## src/rtl/ddr_tx_scheduler.sv

```systemverilog
// DDR transmit sequencer: shifts parallel words out MSB-first as rise/fall bit pairs.
// Optional burst preamble is enabled by defining DDR_TX_PREAMBLE_EN.
module ddr_tx_scheduler #(
  parameter int   DATA_W     = 16,
  parameter logic IDLE_VAL   = 1'b0,
  parameter int   PRE_CYCLES = 4
) (
  input  logic              clk,
  input  logic              rst,
  input  logic              enable,
  input  logic [DATA_W-1:0] s_data,
  input  logic              s_valid,
  output logic              s_ready,
  output logic              d_rise,
  output logic              d_fall,
  output logic              busy,
  output logic              underrun
);

  localparam int HALF    = DATA_W / 2;
  // One counter serves both the beat index and the preamble length.
  localparam int CNT_MAX = (HALF > PRE_CYCLES) ? HALF : PRE_CYCLES;
  localparam int CNT_W   = $clog2(CNT_MAX);
  localparam logic [CNT_W-1:0] LAST_BEAT = CNT_W'(HALF - 1);
`ifdef DDR_TX_PREAMBLE_EN
  localparam logic [CNT_W-1:0] LAST_PRE  = CNT_W'(PRE_CYCLES - 1);
`endif

  typedef enum logic [1:0] {
    IDLE  = 2'd0,
    PRE   = 2'd1,
    SHIFT = 2'd2
  } state_t;

  state_t            r_state;
  logic [CNT_W-1:0]  r_cnt;
  logic [DATA_W-1:0] r_sreg;
  logic              r_dRise;
  logic              r_dFall;
  logic              r_underrun;
  logic              w_accept;

  always_comb begin
    s_ready = 1'b0;
    if (!rst) begin
      case (r_state)
`ifdef DDR_TX_PREAMBLE_EN
        IDLE:    s_ready = 1'b0;
        PRE:     s_ready = enable && (r_cnt == LAST_PRE);
`else
        IDLE:    s_ready = enable;
`endif
        SHIFT:   s_ready = enable && (r_cnt == LAST_BEAT);
        default: s_ready = 1'b0;
      endcase
    end
  end

  assign w_accept = s_valid && s_ready;

  // The MSB pair of a new word goes straight to the outputs at the accept edge,
  // so the shift register holds only the bits still to be sent.
  always_ff @(posedge clk) begin
    if (rst) begin
      r_state    <= IDLE;
      r_cnt      <= '0;
      r_sreg     <= '0;
      r_dRise    <= IDLE_VAL;
      r_dFall    <= IDLE_VAL;
      r_underrun <= 1'b0;
    end else begin
      r_underrun <= 1'b0;
      case (r_state)
        IDLE: begin
`ifdef DDR_TX_PREAMBLE_EN
          if (enable && s_valid) begin
            r_state <= PRE;
            r_cnt   <= '0;
            r_dRise <= 1'b1;
            r_dFall <= 1'b0;
          end
`else
          if (w_accept) begin
            r_state <= SHIFT;
            r_cnt   <= '0;
            r_dRise <= s_data[DATA_W-1];
            r_dFall <= s_data[DATA_W-2];
            r_sreg  <= {s_data[DATA_W-3:0], 2'b00};
          end
`endif
        end
`ifdef DDR_TX_PREAMBLE_EN
        PRE: begin
          if (!enable) begin
            r_state <= IDLE;
            r_cnt   <= '0;
            r_dRise <= IDLE_VAL;
            r_dFall <= IDLE_VAL;
          end else if (r_cnt == LAST_PRE) begin
            if (w_accept) begin
              r_state <= SHIFT;
              r_cnt   <= '0;
              r_dRise <= s_data[DATA_W-1];
              r_dFall <= s_data[DATA_W-2];
              r_sreg  <= {s_data[DATA_W-3:0], 2'b00};
            end else begin
              r_state    <= IDLE;
              r_cnt      <= '0;
              r_dRise    <= IDLE_VAL;
              r_dFall    <= IDLE_VAL;
              r_underrun <= 1'b1;
            end
          end else begin
            r_cnt <= r_cnt + 1'b1;
          end
        end
`endif
        SHIFT: begin
          if (r_cnt != LAST_BEAT) begin
            r_dRise <= r_sreg[DATA_W-1];
            r_dFall <= r_sreg[DATA_W-2];
            r_sreg  <= {r_sreg[DATA_W-3:0], 2'b00};
            r_cnt   <= r_cnt + 1'b1;
          end else if (w_accept) begin
            r_cnt   <= '0;
            r_dRise <= s_data[DATA_W-1];
            r_dFall <= s_data[DATA_W-2];
            r_sreg  <= {s_data[DATA_W-3:0], 2'b00};
          end else begin
            // A disabled last beat is a clean stop, not a starved one.
            r_state    <= IDLE;
            r_cnt      <= '0;
            r_dRise    <= IDLE_VAL;
            r_dFall    <= IDLE_VAL;
            r_underrun <= enable && !s_valid;
          end
        end
        default: begin
          r_state <= IDLE;
          r_cnt   <= '0;
          r_dRise <= IDLE_VAL;
          r_dFall <= IDLE_VAL;
        end
      endcase
    end
  end

  assign d_rise   = r_dRise;
  assign d_fall   = r_dFall;
  assign underrun = r_underrun;
  assign busy     = (r_state != IDLE);

endmodule

```

## config.mk

```make
export PLATFORM = ihp-sg13g2
export DESIGN_NAME = ddr_tx_scheduler
export DESIGN_NICKNAME = d
export VERILOG_FILES = /design/src/rtl/ddr_tx_scheduler.sv
export SDC_FILE = /design/constraint.sdc
export NUM_CORES = 1
export LEC_CHECK = 0
export BUFFER_PORTS_ARGS = -buffer_cell sg13g2_buf_2
export CORE_ASPECT_RATIO = 1.4
export CORE_MARGIN = 20
export CORE_UTILIZATION = 30
export DETAILED_ROUTE_END_ITERATION = 10
export RECOVER_POWER = 100
export REMOVE_ABC_BUFFERS = 1
export SYNTH_ARGS = -nofsm -noshare
export SYNTH_HDL_FRONTEND = slang
export SYNTH_SLANG_ARGS = --single-unit
```

## constraint.sdc

```tcl
create_clock -name clk -period 0.8 [get_ports clk]
set_input_delay 0.08 -clock clk [delete_from_list [all_inputs] [get_ports clk]]
set_output_delay 0.08 -clock clk [all_outputs]
set_load 0.1 [all_outputs]
```

==> summary.md, run 1 <==
| Metric | Value |
|---|---|
| Seq cells post-synth | `23` |
| Final hold viol count | `0` |
| # setup viols final | `19` |
| Die ar. | `between 15000 and 20000 um^2` |
| Commonest cells post-synth | `30 x nor2_1, 23 x dfrbpq_1, 17 x nor3_1` |
| Final Max Tran Viols | `0` |
| CTS tree | `done` |
| Placed cell areas | `between 2000 and 3000 um^2` |
| Critical Path AT | `0.85 ns` |
| Actual slew at the worst max-slew pin | `about 0.22 ns` |
| Synth top area share | `a little over half` |
| Yosys warns | `1` |
| Sequential Area | `1130 um^2` |
| Fillers | `around 430` |
| Max Cap Viol | `0` |
| DP HPWL | `3100 um` |
| Sequential area share after synthesis | `52.4%` |
| Vias in the first global route | `between 1000 and 1500` |
| Cell taking the most area after synthesis | `dfrbpq_1` |
| Tcrit/Tclk final | `116%` |
| Setup Crit Path Kind | `flop to primary output` |
| DRC errors left | `0` |
| RSZ-0062 raised after global routing | `yes` |
| Clock Pin Slew Worst Setup and Hold Paths | `0.04 ns` |
| DIE WIDTH | `about 110 um` |
| Number of port buffers | `24` |
| Layout Nets | `about 220` |
| Power Density | `851 nW/um^2` |
| Worst r2r src | `r_cnt[1]` |
| Skew-Pair Late Insertion Delay | `~0.19 ns` |
| Min setup slack post-route | `-0.127 ns` |
| Routability cong. | `slightly below 0.5` |
| Area contributors post-synth | `dfrbpq_1 52%, mux2_1 12%, nor2_1 10%` |
| Initial antenna violation count | `0` |
| CTS max path bufs | `2` |
| Post-route cell area | `2930 um^2` |
| Synth cell types | `22` |
| Tapcells | `0` |
| First-pass GRT wire length | `6310 um` |
| Cell Area, Synth | `between 2000 and 2500 um^2` |
| Main synth FF type | `dfrbpq_1` |
| Status | `complete, but fails checks` |
| CP max stage delay | `roughly 0.18 ns` |
| CP max stage cell | `dfrbpq_1` |
| DRT antenna net count | `0` |
| Top Ports | `25` |
| Worst setup startpoint | `r_cnt[1]` |
| Worst-path maximum fanout | `3` |
| Family with the most delay on the worst path | `simple AND/OR/NAND/NOR gates` |
| Power Total | `between 2000 and 2500 uW` |
| Crit path launch type | `flop` |
| Via count | `between 900 and 1000` |
| Metal3 wire len | `approximately 1600 um` |
| Worst IR Drop VDD | `6440 uV` |
| Largest net degree at the start of global routing | `9` |
| Violation count after the first detailed-route iteration | `36` |
| Final setup skew | `0.000950 ns` |
| Syn Area/Cell | `roughly 18 um^2` |
| Via/cell ratio | `slightly above 5` |
| Antenna Cells | `0` |
| Clock root buffer | `buf_4` |
| Core area | `about 6700 um^2` |
| Count leader, synth | `nor2_1` |
| Worst Path Required | `between 0.7 and 0.8 ns` |
| Area of the multi-input gates | `roughly 960 um^2` |
| Fin crit period | `approximately 0.9 ns` |
| Failing checks | `setup timing` |
| Die Ht | `140 um` |
| Mapped Cells | `between 100 and 150` |
| CTS H-Tree Depth | `2` |
| CP Cell Sequence | `nand3_1 > and2_2 > nor2_2 > buf_16` |
| Setup TNS Final | `-1.71 ns` |
| Buffers & Inverters on Critical Path | `1` |
| CTS sink count | `23` |
| Worst Hold Class | `primary input to flop` |
| Num rows | `25` |
| Routed wire length | `3990 um` |
| Pins over their fanout limit | `0` |
| CP Capture Type | `primary output` |
| Routed WL per cell | `just over 20 um` |
| Pre-antenna DRT Iters | `4` |
| Gr usage total | `between 3 and 4%` |
| Starting density of the core | `approximately 32%` |
| Grt ovf | `0` |
| Slew margin rel. | `slightly above 90%` |
| Area grow syn2layout | `36.2%` |
| Share of cells above drive strength 1 | `a little over a quarter` |
| Clock buffer count from CTS | `5` |
| Hold-fix buffers, CTS | `0` |
| Pleak | `between 0.2 and 0.3 uW` |
| Metal2 WL | `2300 um` |
| WL Metal4 | `approximately 83 um` |
| Min-delay src | `s_data[14]` |
| Upper clock frequency limit | `~1100 MHz` |
| Max layer used | `Metal4` |
-- final cells by class --
cell class	instances	area share, %
clock inverter	1	0.186
sequential	23	38.5
inverter	2	0.372
timing repair buffer	52	20.1
multi-input combinational	88	32.8
clock buffer	5	2.48
tie	23	5.70
-- report_power, final --
part           internal, uW  switching, uW  total (uW)
clock network           234            252         486
logic                   169            180         349
registers              1640           21.4        1660
total                  2040            453        2490
-- final timing paths --
| kind | end | slack [ns] | cells after the start |
|---|---|---|---|
| hold / removal | d_fall | 0.13 | 3 |
| setup / recovery | s_ready | -0.13 | 4 |
| hold reg to reg | r_sreg[1] | 0.28 | 1 |
| setup reg to reg | d_fall | -0.12 | 6 |
-- layout by cell type (no fill, tap or decap), drive strengths merged --
cell	instances
buf	57
nor2	30
dfrbpq	23
tiehi	23
nor3	17
mux2	14
a21oi	6
nor2b	4
and2	4
nand3	3
a221oi	3
inv	3
nand2b	2
nand3b	1
nand2	1
xor2	1
a22oi	1
nor4	1
-- logic make-up (layout without fill, tap and decap cells) --
group	after synthesis	after routing	synth area share [%]
XOR/XNOR	1	1	0.675
AO/OA/AOI/OAI	10	10	5.31
buffers and inverters	10	60	5.14
other	1	23	0.337
AND/OR/NAND/NOR	63	63	24.4
flip-flops	23	23	52.4
multiplexers	14	14	11.8
-- per-layer routing --
layer	vias to the layer above	GRT usage, %
Metal2	413	9.69
Metal1	556	-
Metal5	-	0
Metal4	0	0
Metal3	12	5.68
-- worst reg2reg max path, stage delays in order, from the launching register on --
cell and delay, ns:
dfrbpq_1 0.18, nand3_1 0.11, and2_2 0.14, buf_1 0.08
buf_4 0.09, a221oi_1 0.14, nor3_1 0.06
-- timing repair --
action | 4_1_cts | 5_1_grt
setup buffers | 2 | 3
pin swaps | 4 | 6
setup endpoints to repair | 20 | 22
gates resized for setup | 9 | 11
-- metrics by stage --
stage,cells,util [%],hold slack (ns),setup WS (ns)
floorplan,136,-,0.133,-0.676
global placement,184,40.3,0.271,-0.0638
detailed placement,184,40.3,0.269,-0.0821
CTS,192,42.5,0.116,-0.127
global route,194,43.6,0.122,-0.200
finish,194,43.6,0.125,-0.127
-- registers in the layout, summed over array words and instances (netlist names) --
register,flops
r_state,1
underrun,1
r_cnt,3
d_fall,1
d_rise,1
r_sreg,16
Note: power is estimated with default switching activity, not from simulation.
==> run 2, diff against run 1 <==
Clock period 0.8 ns to 1.2 ns, I/O delays scaled along.
==> run 2 against run 1 <==
  * The run now ends clean
  * Power fell by 35%
  * Register-to-register slack better by 0.32 ns
  * Cell area is 11% lower
  * Die area unchanged
  * Flip-flop and latch count is the same
  * Utilization down 4.8 points
  * Global-route usage is 0.29 points lower
  * Wire length shrank 8.7%
  * Critical path depth shrank 2
  * Setup slack gained 0.27 ns
  * Hold slack worse by 0.046 ns
  * Cell count shrank 8.8%
==> summary.md, run 2 (synthesized netlist as in run 1, its figures left out) <==
| Metric | Value |
|---|---|
| Gr usage total | `~3.4%` |
| Clock Pin Slew Worst Setup and Hold Paths | `around 0.04 ns` |
| Violation count after the first detailed-route iteration | `between 50 and 60` |
| Setup slack, reg-to-reg | `~0.20 ns` |
| Worst Path Required | `1.08 ns` |
| Fin crit period | `approximately 1.1 ns` |
| Slew margin rel. | `between 80 and 90%` |
| Via/cell ratio | `5.16` |
| Area grow syn2layout | `21.1%` |
| Vias in the first global route | `974` |
| Largest register FFs | `16` |
| Max Cap Viol | `0` |
| Clock root buffer | `buf_4` |
| Tcrit/Tclk final | `approximately 88%` |
| Final setup skew | `around 0.0036 ns` |
| Worst R2R End | `r_sreg[12]` |
| Skew-Pair Late Insertion Delay | `roughly 0.19 ns` |
| Crit path launch type | `flop` |
| Actual slew at the worst max-slew pin | `0.423 ns` |
| Initial antenna violation count | `0` |
| Worst-path maximum fanout | `7` |
| Upper clock frequency limit | `approximately 940 MHz` |
| Worst IR Drop VDD | `approximately 11000 uV` |
| Top reg by flops | `r_sreg` |
| Num rows | `25` |
| Number of port buffers | `24` |
| Critical Path AT | `roughly 0.94 ns` |
| Via count | `just over 900` |
| CTS sink count | `23` |
| Starting density of the core | `between 30% and 40%` |
| Most frequent cells in the layout | `30 x nor2_1, 23 x dfrbpq_1, 23 x tiehi` |
| Crit path to | `busy` |
| Setup Crit Path Kind | `flop to primary output` |
| Routed WL per cell | `20.5 um` |
| Antenna Cells | `0` |
| Pre-antenna DRT Iters | `6` |
| Status | `finished clean` |
| CTS max path bufs | `2` |
| CTS tree | `done` |
| Final hold viol count | `0` |
| Power Density | `617 nW/um^2` |
| Grt ovf | `0` |
| DP HPWL | `~2900 um` |
| RSZ-0062 raised after global routing | `no` |
| Share of cells above drive strength 1 | `between 10% and 20%` |
| DRC errors left | `0` |
| Hold WS | `around 0.079 ns` |
| Largest registers | `r_sreg x16, r_cnt x3` |
| Final cell count without fillers | `about 180` |
| Largest net degree at the start of global routing | `9` |
| Pre-CTS setup slack | `approximately 0.15 ns` |
| DIE WIDTH | `112 um` |
| Routed wire length | `about 3600 um` |
| Core area | `about 6700 um^2` |
| Most common cell after layout, fill and taps aside | `nor2_1` |
| # placed instances | `170` |
| Final Max Tran Viols | `0` |
| Pleak | `between 0.2 and 0.3 uW` |
| Die ar. | `~16000 um^2` |
| Die Ht | `140 um` |
| First-pass GRT wire length | `just under 6000 um` |
| Worst Hold Class | `primary input to flop` |
| Min-delay src | `s_valid` |
| Pins over their fanout limit | `0` |
| Worst Reg-to-Reg Cells | `6` |
| Worst r2r src | `r_cnt[0]` |
| DRT antenna net count | `0` |
| Worst setup startpoint | `r_state[1]` |
| Layout Nets | `198` |
| Routability cong. | `~0.5` |
| Min setup slack post-route | `0.140 ns` |
| Post-layout util | `38.8%` |
| Tapcells | `0` |
| CTS H-Tree Depth | `2` |
| Clock buffer count from CTS | `5` |
| # setup viols final | `0` |
| CP Capture Type | `primary output` |
| Top Ports | `25` |
run 2: worst min-delay path by stage:
stage,to,cells after the start
after global routing,underrun,2
after global placement,r_sreg[0],1
after CTS,underrun,2
final,underrun,2
after detailed placement,r_sreg[1],1
after floorplan,r_cnt[0],1
run 2: through the flow:
step	TNS [ns]	instance area (um^2)	total power (uW)
floorplan	-0.480	2210	1240
global placement	0	2530	1310
detailed placement	0	2530	1310
CTS	0	2620	1620
global route	0	2610	1670
finish	0	2610	1610
run 2: final cells by class:
type / count / area (um^2)
Multi-Input combinational cell: 88 / 900
Sequential cell: 23 / 1130
Inverter: 2 / 10.9
Timing Repair Buffer: 35 / 323
Clock inverter: 1 / 5.44
Fill cell: 447 / 4110
Clock buffer: 5 / 72.6
Tie cell: 23 / 167
run 2: worst max-delay path, cell delays in order (launching register included):
cell      delay [ns]
dfrbpq_1        0.24
buf_1           0.14
buf_1           0.37
run 2: where the power goes:
part           internal [uW]  switching [uW]  total (uW)
Combinational           80.1             103         183
Clock                    156             162         318
Sequential              1090            15.9        1110
run 2: repair_timing:
| action | 4_1_cts | 5_1_grt |
|---|---|---|
| pin swaps | 1 | 0 |
| endpoints found under the setup margin | 1 | 1 |
| gates resized for setup | 0 | 1 |
| endpoints found under the hold margin | 0 | 0 |
| gates cloned | 0 | 0 |
| hold buffers | 0 | 0 |
| setup buffers | 1 | 0 |
run 2: routing by layer:
layer / track usage (%) / routed length, um / vias up
Metal5: 0 / 0 / -
Metal4: 0 / 57 / 0
Metal3: 5.47 / 1620 / 12
Metal2: 8.64 / 1960 / 379
Metal1: - / - / 523
==> run 3, diff against run 2 <==
Settings changed: MAX_ROUTING_LAYER set to Metal4.
==> run 3 against run 2 <==
  * Cell area did not move
  * Critical path depth did not move
  * Utilization did not move
  * Clock skew barely moved
  * First-iteration DRC count fell by 19%
  * Count of clock-buffer cells in the layout did not move
  * Sequential power barely moved
  * Wire length rose by 0.16%
  * Power fell by 0.26%
  * Critical path type unchanged
==> summary.md, run 3 (synthesized netlist as in run 1, its figures left out) <==
| Metric | Value |
|---|---|
| Status | `finished clean` |
| Number of port buffers | `24` |
| Grt ovf | `0` |
| Fillers | `between 400 and 500` |
| RSZ-0062 raised after global routing | `no` |
| Largest net degree at the start of global routing | `9` |
| Via/cell ratio | `around 5.2` |
| Core area | `6710 um^2` |
| Clock Pin Slew Worst Setup and Hold Paths | `roughly 0.04 ns` |
| Area of the multi-input gates | `900 um^2` |
| Skew-Pair Late Insertion Delay | `0.19 ns` |
| CP max stage delay | `around 0.37 ns` |
| Vias in the first global route | `~980` |
| Upper clock frequency limit | `944 MHz` |
| Most frequent cells in the layout | `30 x nor2_1, 23 x dfrbpq_1, 23 x tiehi` |
| Layout Nets | `approximately 200` |
| Tapcells | `0` |
| Antenna Cells | `0` |
| Pleak | `~0.26 uW` |
| Actual slew at the worst max-slew pin | `~0.42 ns` |
| Sequential Area | `1130 um^2` |
| Power Density | `~620 nW/um^2` |
| Crit path launch type | `flop` |
| Worst-path maximum fanout | `7` |
| Metal3 wire len | `between 1500 and 2000 um` |
| Routability cong. | `0.616` |
| CP max stage cell | `buf_1` |
| Max layer used | `Metal4` |
| Pins over their fanout limit | `0` |
| Max Cap Viol | `0` |
| Clock root buffer | `buf_4` |
| Worst Path Required | `1.08 ns` |
| First-pass GRT wire length | `around 5900 um` |
| Top Ports | `25` |
| CTS H-Tree Depth | `2` |
| Starting density of the core | `approximately a third` |
| DRC errors left | `0` |
| Hold WS | `approximately 0.081 ns` |
| DRT antenna net count | `0` |
| Share of cells above drive strength 1 | `15.8%` |
| Most frequent CP cell | `buf_1` |
| Metal2 WL | `just under 2000 um` |
| CTS sink count | `23` |
| Family with the most delay on the worst path | `buffers and inverters` |
| Final Max Tran Viols | `0` |
| DIE WIDTH | `112 um` |
| Via count | `913` |
| # setup viols final | `0` |
| Buffers & Inverters on Critical Path | `2` |
| CP Cell Sequence | `buf_1 > buf_1` |
| Fin crit period | `1.06 ns` |
| Num rows | `25` |
| Critical Path AT | `approximately 0.94 ns` |
| Largest register FFs | `16` |
| Gr usage total | `under 10%` |
| Worst Hold Class | `primary input to flop` |
| Violation count after the first detailed-route iteration | `47` |
| Hold-fix buffers, CTS | `0` |
| CP Capture Type | `primary output` |
| Top reg by flops | `r_sreg` |
| Final hold viol count | `0` |
| CTS max path bufs | `2` |
| Tcrit/Tclk final | `roughly nine tenths` |
| Clock buffer count from CTS | `5` |
| Most common cell after layout, fill and taps aside | `nor2_1` |
| Setup Crit Path Kind | `flop to primary output` |
| Die Ht | `about 140 um` |
| Setup TNS Final | `0 ns` |
| Die ar. | `roughly 16000 um^2` |
| Slew margin rel. | `between 80% and 90%` |
| WL Metal4 | `56 um` |
| DP HPWL | `~2900 um` |
| Area grow syn2layout | `21.1%` |
| Worst IR Drop VDD | `10600 uV` |
| Largest registers | `r_sreg x16, r_cnt x3` |
| Final setup skew | `around 0.0035 ns` |
| CTS tree | `done` |
| Routed wire length | `approximately 3600 um` |
| Routed WL per cell | `just over 20 um` |
| Pre-antenna DRT Iters | `6` |
| Initial antenna violation count | `0` |
[run 3: timing repair]
item / in CTS / in global routing
endpoints found under the hold margin: 0 / 0
resized for setup: 0 / 1
pin swaps: 1 / 0
endpoints found under the setup margin: 1 / 1
setup buffers: 1 / 0
[run 3: final cells by class]
| class | instances | share of cell area, % |
|---|---|---|
| clock buffers | 5 | 2.79 |
| clock inverters | 1 | 0.209 |
| inverters | 2 | 0.418 |
| multi-input cells | 88 | 34.5 |
| flip-flops and latches | 23 | 43.2 |
| tie cells | 23 | 6.41 |
| repair buffers | 35 | 12.4 |
[run 3: final timing paths]
| kind | slack [ns] | depth (start not counted) | startpoint | endpoint |
|---|---|---|---|---|
| worst max-delay path | 0.14 | 2 | r_state[1] | busy |
| worst min-delay path | 0.08 | 2 | s_valid | underrun |
| worst max register to register | 0.19 | 6 | r_cnt[1] | r_sreg[12] |
| worst min register to register | 0.27 | 1 | r_sreg[1] | r_sreg[1] |
[run 3: through the flow]
stage / total power (uW) / setup slack, ns / util [%] / area [um^2] / instances
6_report: 1600 / 0.140 / 38.8 / 2610 / 177
5_1_grt: 1670 / 0.0308 / 38.8 / 2610 / 177
4_1_cts: 1620 / 0.102 / 39.0 / 2620 / 177
3_5_place_dp: 1310 / 0.146 / 37.8 / 2530 / 170
3_3_place_gp: 1310 / 0.192 / 37.8 / 2530 / 170
2_1_floorplan: 1240 / -0.316 / - / 2210 / 136
[run 3: worst register-to-register path: cells and delay by family, from the launching register on]
kind / cells / stage delay, ns
simple gates: 4 / 0.41
flops: 1 / 0.23
buf+inv: 2 / 0.24
[run 3: power breakdown]
part / internal (uW) / total [uW] / switching, uW
logic: 80.1 / 183 / 103
clock network: 156 / 314 / 158
registers: 1090 / 1110 / 16.0
[run 3: per-layer routing]
metal	track usage [%]	up-vias
Metal3	5.44	12
Metal1	-	523
Metal2	8.71	378
Metal5	-	-
Metal4	0	0
